==> config.mk <==
export PLATFORM = asap7
export DESIGN_NAME = atmega_pcint
export DESIGN_NICKNAME = d
export VERILOG_FILES = /design/src/rtl/atmega_pcint_pkg.sv /design/src/rtl/atmega_pcint_debounce.sv /design/src/rtl/atmega_pcint.sv
export SDC_FILE = /design/constraint.sdc
export NUM_CORES = 1
export LEC_CHECK = 0
export BUFFER_PORTS_ARGS = -buffer_cell BUFx2_ASAP7_75t_R
export CAP_MARGIN = 20
export CORE_MARGIN = 1
export CORE_UTILIZATION = 48
export CORNER = BC
export CTS_BUF_LIST = BUFx8_ASAP7_75t_R BUFx16f_ASAP7_75t_R
export CTS_CLUSTER_DIAMETER = 40
export DETAILED_ROUTE_END_ITERATION = 10
export PLACE_DENSITY = 0.81
export RECOVER_POWER = 25
export SLEW_MARGIN = 20
export SYNTH_ARGS = -nofsm -noshare
export SYNTH_HDL_FRONTEND = slang
export SYNTH_HIERARCHICAL = 1
export SYNTH_MINIMUM_KEEP_SIZE = 0
export SYNTH_SLANG_ARGS = --single-unit
==> constraint.sdc <==
# times in ps, capacitances in fF
create_clock -name clk -period 170 [get_ports clk]
set_input_delay 8.5 -clock clk [delete_from_list [all_inputs] [get_ports clk]]
set_output_delay 8.5 -clock clk [all_outputs]
set_load 0.5 [all_outputs]
==> src/rtl/atmega_pcint_pkg.sv <==
// Shared definitions for the ATMEGA pin-change interrupt controller: default
// IO addresses, control/flag bit positions and the debounce counter width.
package atmega_pcint_pkg;

  localparam int unsigned PCICR_ADDR_DEF = 32'h68;
  localparam int unsigned PCIFR_ADDR_DEF = 32'h3B;
  localparam int unsigned PCMSK_ADDR_DEF = 32'h6B;
  localparam int unsigned PCHG_ADDR_DEF  = 32'h6C;

  localparam int unsigned PCIE_BIT = 0;
  localparam int unsigned PCIF_BIT = 0;

  typedef enum logic [2:0] {
    REG_NONE,
    REG_PCICR,
    REG_PCIFR,
    REG_PCMSK,
    REG_PCHG
  } reg_sel_e;

  // Width able to hold the value DEBOUNCE_CYCLES itself.
  function automatic int unsigned debounce_cnt_w(input int unsigned cycles);
    return (cycles < 2) ? 1 : $clog2(cycles + 1);
  endfunction

endpackage

==> src/rtl/atmega_pcint_debounce.sv <==
// One-pin debouncer: a level is accepted only after it has differed from the
// current stable value for DEBOUNCE_CYCLES consecutive rising edges.
module atmega_pcint_debounce
  import atmega_pcint_pkg::*;
#(
  parameter int unsigned DEBOUNCE_CYCLES = 16
) (
  input  logic clk,
  input  logic rst,
  input  logic init,
  input  logic pin,
  output logic stable
);

  localparam int unsigned CNT_W = debounce_cnt_w(DEBOUNCE_CYCLES);

  logic [CNT_W-1:0] cnt_q, cnt_d, cnt_inc;
  logic             stable_q, stable_d;

  assign cnt_inc = cnt_q + 1'b1;

  // NOTE: every signal written here gets a default first so no latch is inferred.
  always_comb begin
    cnt_d    = cnt_q;
    stable_d = stable_q;
    if (!init) begin
      stable_d = pin;
      cnt_d    = '0;
    end else if (pin == stable_q) begin
      cnt_d = '0;
    end else if (cnt_inc == CNT_W'(DEBOUNCE_CYCLES)) begin
      stable_d = pin;
      cnt_d    = '0;
    end else begin
      cnt_d = cnt_inc;
    end
  end

  // NOTE: state registers use non-blocking assignments so all flops update together.
  always_ff @(posedge clk) begin
    if (rst) begin
      cnt_q    <= '0;
      stable_q <= 1'b0;
    end else begin
      cnt_q    <= cnt_d;
      stable_q <= stable_d;
    end
  end

  // The next stable value lets the parent flag the change on the accepting edge.
  assign stable = stable_d;

endmodule

==> src/rtl/atmega_pcint.sv <==
// Pin-change interrupt controller for one 8-bit PIO port.
// Optional per-pin debounce is compiled in with ATMEGA_PCINT_DEBOUNCE_EN.
module atmega_pcint
  import atmega_pcint_pkg::*;
#(
  parameter int unsigned                BUS_ADDR_IO_LEN = 16,
  parameter logic [BUS_ADDR_IO_LEN-1:0] PCICR_ADDR      = BUS_ADDR_IO_LEN'(PCICR_ADDR_DEF),
  parameter logic [BUS_ADDR_IO_LEN-1:0] PCIFR_ADDR      = BUS_ADDR_IO_LEN'(PCIFR_ADDR_DEF),
  parameter logic [BUS_ADDR_IO_LEN-1:0] PCMSK_ADDR      = BUS_ADDR_IO_LEN'(PCMSK_ADDR_DEF),
  parameter logic [BUS_ADDR_IO_LEN-1:0] PCHG_ADDR       = BUS_ADDR_IO_LEN'(PCHG_ADDR_DEF),
  parameter int unsigned                DEBOUNCE_CYCLES = 16
) (
  input  logic                       clk,
  input  logic                       rst,
  input  logic [BUS_ADDR_IO_LEN-1:0] addr,
  input  logic                       wr,
  input  logic                       rd,
  input  logic [7:0]                 bus_in,
  output logic [7:0]                 bus_out,
  input  logic [7:0]                 pin_in,
  output logic                       int_o,
  input  logic                       int_ack
);

  logic       init_q;
  logic [7:0] stable_q, stable_nxt;
  logic       pcie_q, pcie_d;
  logic       pcif_q, pcif_d;
  logic [7:0] pcmsk_q, pcmsk_d;
  logic [7:0] pchg_q, pchg_d;
  logic [7:0] edge_v;
  logic       flag_clr;
  reg_sel_e   sel;

`ifdef ATMEGA_PCINT_DEBOUNCE_EN
  for (genvar i = 0; i < 8; i++) begin : g_debounce
    atmega_pcint_debounce #(
      .DEBOUNCE_CYCLES(DEBOUNCE_CYCLES)
    ) u_debounce (
      .clk   (clk),
      .rst   (rst),
      .init  (init_q),
      .pin   (pin_in[i]),
      .stable(stable_nxt[i])
    );
  end
`else
  assign stable_nxt = pin_in;
`endif

  always_comb begin
    sel = REG_NONE;
    if      (addr == PCICR_ADDR) sel = REG_PCICR;
    else if (addr == PCIFR_ADDR) sel = REG_PCIFR;
    else if (addr == PCMSK_ADDR) sel = REG_PCMSK;
    else if (addr == PCHG_ADDR)  sel = REG_PCHG;
  end

  // The first cycle after reset only primes stable_q, so a high pin is not an edge.
  assign edge_v   = init_q ? ((stable_nxt ^ stable_q) & pcmsk_q) : 8'h00;
  assign flag_clr = pcif_q & (int_ack | (wr & (sel == REG_PCIFR) & bus_in[PCIF_BIT]));

  always_comb begin
    pcie_d  = pcie_q;
    pcmsk_d = pcmsk_q;
    pcif_d  = pcif_q;
    pchg_d  = pchg_q;
    if (wr && sel == REG_PCICR) pcie_d  = bus_in[PCIE_BIT];
    if (wr && sel == REG_PCMSK) pcmsk_d = bus_in;
    // A new edge beats a simultaneous clear; PCHG then holds only the new edge.
    if (|edge_v) begin
      pcif_d = 1'b1;
      pchg_d = flag_clr ? edge_v : (pchg_q | edge_v);
    end else if (flag_clr) begin
      pcif_d = 1'b0;
      pchg_d = 8'h00;
    end
  end

  always_ff @(posedge clk) begin
    if (rst) begin
      init_q   <= 1'b0;
      stable_q <= 8'h00;
      pcie_q   <= 1'b0;
      pcif_q   <= 1'b0;
      pcmsk_q  <= 8'h00;
      pchg_q   <= 8'h00;
    end else begin
      init_q   <= 1'b1;
      stable_q <= stable_nxt;
      pcie_q   <= pcie_d;
      pcif_q   <= pcif_d;
      pcmsk_q  <= pcmsk_d;
      pchg_q   <= pchg_d;
    end
  end

  assign int_o = pcif_q & pcie_q;

  always_comb begin
    bus_out = 8'h00;
    if (rd && !rst) begin
      case (sel)
        REG_PCICR: bus_out = {7'b0, pcie_q};
        REG_PCIFR: bus_out = {7'b0, pcif_q};
        REG_PCMSK: bus_out = pcmsk_q;
        REG_PCHG:  bus_out = pchg_q;
        default:   bus_out = 8'h00;
      endcase
    end
  end

endmodule

==> results of run 1 <==
metal layers:
layer	global-route usage [%]	share of wire [%]
M2	15.4	40
M5	3.59	7.3
M6	0	0
M3	13.5	46
M7	0	0
M4	2.23	6.4
registers in the layout, indices dropped and copies added, names as in the netlist:
signal / cells
pcmsk_q: 8
stable_q: 8
pcif_q: 1
pcie_q: 1
init_q: 1
pchg_q: 8
logic make-up after synthesis:
kind of cell / Yosys count / share of synthesized area (%)
DFF: 27 / 37.4
buffers and inverters: 33 / 9.07
and+or+nand+nor: 59 / 26.1
AOI/OAI and AO/OA: 38 / 21.4
xor gates and xnor gates: 8 / 6.09
worst min-delay path, delay by kind of cell:
family          cells  cell delay (ps)
compound gates      1               21
buf+inv             2               22
final cells by class:
type                       instances  area (um^2)  share of cell area (%)
sequential                        27         7.87                    27.4
tap                               48         1.40                    4.87
multi-input combinational        105         11.4                    39.5
timing repair buffer              78         6.12                    21.3
clock buffer                       4        0.846                    2.94
inverter                          26         1.14                    3.96
power groups by stage:
stage,logic (W),clock network [W],registers [W]
after floorplan,0.0000292,0,0.000252
after global placement,0.0000549,0,0.000252
after detailed placement,0.0000555,0,0.000252
after CTS,0.0000702,0.000214,0.000244
after global routing,0.0000731,0.000220,0.000244
final,0.0000704,0.000214,0.000244
worst min path at each step:
stage,slack [ps],to,cells past startpoint
finish,4,pcmsk_q[3],3
global route,3,pcmsk_q[7],3
CTS,4,pcmsk_q[3],3
detailed placement,19,pcif_q,2
global placement,19,pcif_q,2
floorplan,3,pcif_q,1
stage by stage:
step / TNS, ps / cell area [um^2] / std cells / hold slack (ps)
2_1_floorplan: 0 / 21.1 / 165 / 3.23
3_3_place_gp: -131 / 25.6 / 257 / 18.8
3_5_place_dp: -160 / 25.6 / 257 / 18.8
4_1_cts: -1.86 / 28.6 / 288 / 4.12
5_1_grt: -40.4 / 28.7 / 288 / 3.41
6_report: -12.9 / 28.7 / 288 / 4.06
what timing repair did:
action                     in CTS  in global routing
setup buffers                   1                  0
hold endpoints to repair       18                  0
setup endpoints to repair       8                  8
gates resized for setup         9                  5
pin swaps                      11                  6
cloned                          0                  0
hold buffers                   26                  0
cells in the mapped netlist:
cell	instances
OA21x2	18
OR4x2	2
AO21x1	1
NAND2x1	13
OR3x1	10
BUFx12f	1
AND4x1	1
OR4x1	6
OA222x2	1
INVx1	26
OA22x2	7
OR5x1	5
AND2x2	9
AOI21x1	1
OR2x2	3
OA31x2	1
NOR2x1	9
DFFHQNx1	27
BUFx2	5
OA211x2	9
BUFx6f	1
XOR2x2	8
AND5x1	1
==> results.cfg, run 1 <==
[status]
status = complete, but fails checks
violations = setup timing

[sta]
clock.fmax_mhz = 5780
setup_violations = 8
post-route-period-util_pct = 102
final_max_slew_viol_count = 0
rsz0062_at_grt = yes
fin_crit_ps = 173
setup_slack_ps = -2.93
hold_violations = 0
fin_worst_skew_ps = 1.73
max_slew.worst_pin.slew_ps = 102
relSlewSlack_pct = 68.2

[setup_path]
cp-start-kind = input port
r2r_setup_slack_ps = 26
critPathRequiredTime_ps = 162
path_delay_family = simple AND/OR/NAND/NOR gates
path_max_fanout = 8
r2r_end = pcif_q
worstSetupPathType = in -> out
path_buf_inv = 3
cp_num_cells = 8
startpoint = addr[10]
cp-endpoint = bus_out[3]
r2r.worst_path.cells = 5
max_stage_delay_ps = 28
cpMaxStageDelayCell = OR4x1
end_kind = output port
reg2reg_from = stable_q[4]
cp_cell_sequence = BUFx6f > OR4x1 > OR3x1 > OR2x2 > OR4x1 > BUFx6f > NOR2x1 > BUFx2
critical_path_arrival_ps = 164

[power_and_ir_drop]
pwr-share-comb_pct = 13.3
power_density_mw_per_mm2 = 18400
clkPwrFrac_pct = 40.5
seq_power_share_pct = 46.2
p_leak_nw = 19.3
power_switching_w = 0.000109
internal_power_w = 0.000419
swShare_pct = 20.6
total_power_w = 0.000528
peakVddDrop_v = 0.00732

[cells_and_area]
fin_util_pct = 67.3
area_growth_pct = 36.4
insertedDiodeCount = 0
final_common_cell = BUFx2
layout-drive-gt1-share_pct = 59.2
final_cell_mix = BUFx2, DFFHQNx1, INVx1
fillCellCount = 196
final_nets = 278

[synth]
ys_types = 23
ys_ff_latch = 27
synth_cells = 165
yosys.area.top_type = DFFHQNx1
synth.avg_cell_area_um2 = 0.128
synth_top_area_share_pct = 37.4
syn_nets = 202
yosysSeqAreaShare_pct = 37.4
netlist_top_cells_area = DFFHQNx1, OA21x2, XOR2x2, INVx1, NAND2x1
ys_warn_count = 32
synthesis.area_um2 = 21.1

[routing]
drtIter0Drc = 19
drt_wl_total_um = 422
m4_wirelength_um = 27
wl_m2_um = 170
viasPerCell = 5.90
drt-wirelength-per-cell_um = 1.47
first_pass_iters = 3
num_vias = 1698
drc_errors = 0
postRouteAntennaNets = 0
wl_m3_um = 193

[placement]
place_congestion = 0.482
dp_worst_setup_slack_ps = -14.3
numPortBuffers = 45
dp_hpwl_um = 312

[floorplanning]
design.core.area_um2 = 42.7
fp.dieArea_um2 = 74.4
start_util_pct = 49.4
num_rows = 24
ios = 46
die_x_um = 8.63
die_h_um = 8.63

[clock_tree]
clk_pin_slew_ps = 15
cts_buffers = 3
clock_latency_ps = 36
clockBufferDepth = 2
ctsHtreeMaxLevel = 1
cts_tree = built
cts_sinks = 27
root_buffer = BUFx8

[run]
max_cap_viol_count = 0

[global_route]
overflow = 0
grt_pass1_wl_um = 701
grt_pass1_vias = 1669
grt_max_degree = 24
grt_util_all_layers_pct = 7.12

[hold_path]
hp-class = in -> reg
hp-start = bus_in[3]
Note: power is estimated with default switching activity, not from simulation.
==> inputs of run 2 (changes only) <==
- PLACE_DENSITY: 0.81 -> 0.78
==> results.cfg, run 2 (synthesis gave the netlist of run 1 again) <==
[global_route]
busiest_layer = M2
grt_max_degree = 24
grt_pass1_vias = 1650
use_m2_pct = 15.4
gr-usage-m3_pct = 12.9
grt_util_all_layers_pct = 7.03
grt_pass1_wl_um = 694
overflow = 0
m4_usage_pct = 2.40

[cells_and_area]
final_cell_mix = BUFx2, DFFHQNx1, INVx1
final_nets = 277
fin_util_pct = 66.5
reg.largest.list = pchg_q x8, pcmsk_q x8, stable_q x8
post-route-cell-area_um2 = 28.4
final_common_cell = BUFx2
insertedDiodeCount = 0
area_growth_pct = 34.7
layout-drive-gt1-share_pct = 58.6
instances_no_fill = 287

[setup_path]
r2r_end = pcif_q
critical_path_arrival_ps = 166
end_kind = output port
cpMaxStageDelayCell = OR5x2
cp-start-kind = input port
reg2reg_from = stable_q[4]
worstSetupPathType = in -> out
max_stage_delay_ps = 44
cp_cell_sequence = BUFx6f > OR4x1 > OR3x1 > OR5x2 > OA222x2 > NOR2x1 > BUFx3
critPathRequiredTime_ps = 162
r2r_setup_slack_ps = 29
r2r.worst_path.cells = 5
path_max_fanout = 8

[floorplanning]
die_h_um = 8.63
fp.dieArea_um2 = 74.4
start_util_pct = 49.4
num_rows = 24
design.core.area_um2 = 42.7
ios = 46
die_x_um = 8.63

[sta]
tns_ps = -12.9
setup_violations = 8
clock.fmax_mhz = 5730
relSlewSlack_pct = 67.9
final_max_slew_viol_count = 0
fin_worst_skew_ps = 1.67
worst_hold_slack_ps = 3.96
post-route-period-util_pct = 103
max_slew.worst_pin.slew_ps = 103
setup_slack_ps = -4.56
hold_violations = 0
fin_crit_ps = 175
rsz0062_at_grt = yes

[routing]
drtIter0Drc = 59
first_pass_iters = 4
viasPerCell = 6.02
num_vias = 1727
drt-wirelength-per-cell_um = 1.46
drt_wl_total_um = 419
drc_errors = 0
postRouteAntennaNets = 0

[placement]
placed_area_um2 = 25.6
dp.cells = 257
dp_hpwl_um = 311
place_congestion = 0.481
numPortBuffers = 45

[clock_tree]
clk_pin_slew_ps = 15
clockBufferDepth = 2
clock_latency_ps = 36
cts_sinks = 27
root_buffer = BUFx8
cts_buffers = 3
postCtsSetupBuffers = 0
ctsHtreeMaxLevel = 1
cts_tree = built

[status]
status = complete, but fails checks
violations = setup timing

[power_and_ir_drop]
peakVddDrop_v = 0.00524
p_leak_nw = 19.0
power_density_mw_per_mm2 = 16600

[hold_path]
whs_path_depth = 3
hp-start = bus_in[5]
hp-class = in -> reg
whs_endpoint = pcmsk_q[5]

[run]
max_cap_viol_count = 0
## run 2: repair_timing
| item | in CTS | in global routing |
|---|---|---|
| hold buffers | 25 | 1 |
| gates resized for setup | 15 | 1 |
| gates cloned | 0 | 0 |
| hold endpoints to repair | 18 | 1 |
| pin swaps | 13 | 0 |
| endpoints found under the setup margin | 8 | 8 |
## run 2: cell type report
| cell class | count | area [um^2] |
|---|---|---|
| multi-input cells | 105 | 11.3 |
| flip-flops and latches | 27 | 7.87 |
| inverters | 26 | 1.14 |
| well taps | 48 | 1.40 |
| clock buffers | 3 | 0.525 |
| fillers | 225 | 14.3 |
| repair buffers | 77 | 6.08 |
| clock inverters | 1 | 0.0583 |
## run 2: where the power goes
| group | switching (W) | internal, W |
|---|---|---|
| Combinational | 0.0000261 | 0.0000442 |
| Sequential | 0.00000253 | 0.000242 |
| Clock | 0.0000750 | 0.0000824 |
## run 2: worst max path at each step
stage	startpoint	end	slack [ps]	cells past startpoint
2_1_floorplan	addr[9]	pcmsk_q[2]	1	7
3_3_place_gp	addr[9]	bus_out[0]	-12	7
3_5_place_dp	addr[9]	bus_out[0]	-13	7
4_1_cts	addr[10]	bus_out[0]	-4	7
5_1_grt	addr[10]	bus_out[0]	-8	7
6_report	addr[10]	bus_out[0]	-5	7
## run 2: metrics by stage
step	worst slack, ps	total power (W)
final	-4.56	0.000472
after global routing	-7.95	0.000481
after CTS	-3.95	0.000471
after detailed placement	-13.1	0.000307
after global placement	-12.3	0.000307
after floorplan	1.32	0.000281
## run 2: layer usage
layer	wire length, um	part of all wire [%]	vias to the layer above
M1	-	-	713
M2	163	39	870
M3	186	44	106
M4	34	8.1	38
M5	35	8.4	0
M7	0	0	-
M6	0	0	0
## run 2: critical path, delay by kind of cell
family	cells	cell delay (ps)
AND/OR/NAND/NOR	4	110
AO/OA/AOI/OAI	1	26
buffers and inverters	2	21
==> inputs of run 3 (changes only) <==
- CELL_PAD_IN_SITES_DETAIL_PLACEMENT: default -> 0
- CELL_PAD_IN_SITES_GLOBAL_PLACEMENT: default -> 1
- CORE_UTILIZATION: 48 -> 36
- PLACE_DENSITY: 0.78 -> default
- PLACE_DENSITY_LB_ADDON: default -> 0.1
==> results.cfg, run 3 (synthesis gave the netlist of run 1 again) <==
[status]
status = complete, but fails checks
violations = setup timing

[setup_path]
r2r_setup_slack_ps = 28
cp-start-kind = input port
worstSetupPathType = in -> out
cp_cell_sequence = BUFx6f > OR4x1 > OR3x1 > OR5x2 > OA222x2 > NOR2x1 > BUFx3
critPathRequiredTime_ps = 162
path_max_fanout = 8
end_kind = output port
max_stage_delay_ps = 48
critical_path_arrival_ps = 170
cpMaxStageDelayCell = OR5x2

[global_route]
grt_pass1_vias = 1704
grt_max_degree = 20
grt_util_all_layers_pct = 6.25
overflow = 0
grt_pass1_wl_um = 717

[sta]
clock.fmax_mhz = 5610
post-route-period-util_pct = 105
hold_violations = 0
setup_violations = 8
final_max_slew_viol_count = 0
fin_crit_ps = 178
rsz0062_at_grt = yes
fin_worst_skew_ps = 1.57
relSlewSlack_pct = 73.5
max_slew.worst_pin.slew_ps = 84.7
setup_slack_ps = -8.35

[cells_and_area]
final_cell_mix = BUFx2, DFFHQNx1, INVx1
instances_no_fill = 296
final_nets = 278
reg.largest.list = pchg_q x8, pcmsk_q x8, stable_q x8
area_growth_pct = 36.9
post-route-cell-area_um2 = 28.8
final_common_cell = BUFx2
fillCellCount = 315
layout-drive-gt1-share_pct = 58.8
insertedDiodeCount = 0

[floorplanning]
die_h_um = 9.65
num_rows = 28
design.core.area_um2 = 57.6
ios = 46
die_x_um = 9.65
start_util_pct = 36.6
fp.dieArea_um2 = 93.1

[power_and_ir_drop]
total_power_w = 0.000486
power_density_mw_per_mm2 = 16900
p_leak_nw = 19.3
peakVddDrop_v = 0.00666

[routing]
first_pass_iters = 3
viasPerCell = 5.69
postRouteAntennaNets = 0
drt_wl_total_um = 446
drtIter0Drc = 43
drc_errors = 0
num_vias = 1683
drt-wirelength-per-cell_um = 1.51

[placement]
placed_area_um2 = 25.9
numPortBuffers = 45
place_congestion = 0.511
dp.cells = 265
dp_hpwl_um = 348

[clock_tree]
clockBufferDepth = 2
clock_latency_ps = 36
cts_buffers = 3
clk_pin_slew_ps = 15
root_buffer = BUFx8
cts_tree = built
ctsHtreeMaxLevel = 1
cts_sinks = 27

[run]
max_cap_viol_count = 0

[hold_path]
hp-class = in -> reg
## run 3: cell count changes in the layout (fill, tap and decap cells not counted), sizes merged
cell / previous run / this run
BUF: 80 / 81
## run 3: area by class of cell
cell class	count	area (um^2)	area share, %
Tap cell	56	1.63	5.66
Sequential cell	27	7.87	27.3
Clock buffer	3	0.525	1.82
Timing Repair Buffer	78	6.25	21.7
Clock inverter	1	0.117	0.404
Inverter	26	1.14	3.94
Multi-Input combinational cell	105	11.3	39.2
## run 3: what timing repair did
action                                  CTS  global route
hold buffers                             26             0
pin swaps                                13             4
endpoints found under the setup margin    8             8
endpoints found under the hold margin    18             0
setup buffers                             1             0
gates resized for setup                  16             3
## run 3: layer usage
layer	vias to the layer above	track usage [%]	routed length, um
M1	715	-	-
M6	0	0	0
M7	-	0	0
M3	72	11.4	200
M4	32	2.63	28
M5	0	2.18	27
M2	864	14.4	189
## run 3: stage by stage
| stage | hold WS (ps) | TNS (ps) | worst slack, ps | utilization [%] |
|---|---|---|---|---|
| floorplan | 3.23 | 0 | 1.32 | - |
| global placement | 18.0 | -164 | -15.9 | 44.9 |
| detailed placement | 18.1 | -177 | -17.5 | 44.9 |
| finish | 1.53 | -50.4 | -8.35 | 50.1 |
| CTS | 1.48 | -22.2 | -5.17 | 50.0 |
| global route | 1.74 | -67.3 | -10.8 | 50.1 |
## run 3: critical path: cells and delay by family
family / cells / cell delay [ps]
AOI/OAI and AO/OA: 1 / 25
buffers and inverters: 2 / 21
and+or+nand+nor: 4 / 114
## run 3: path summary, 6_finish.rpt
check,from,endpoint,depth (start not counted)
worst max-delay path,addr[9],bus_out[0],7
worst min-delay path,rst,pcif_q,4
worst max register to register,stable_q[7],pcif_q,5
worst min register to register,pchg_q[5],pchg_q[5],3
## run 3: power by group
part           switching, W  internal [W]
clock network     0.0000841     0.0000863
registers        0.00000246      0.000241
logic             0.0000266     0.0000454
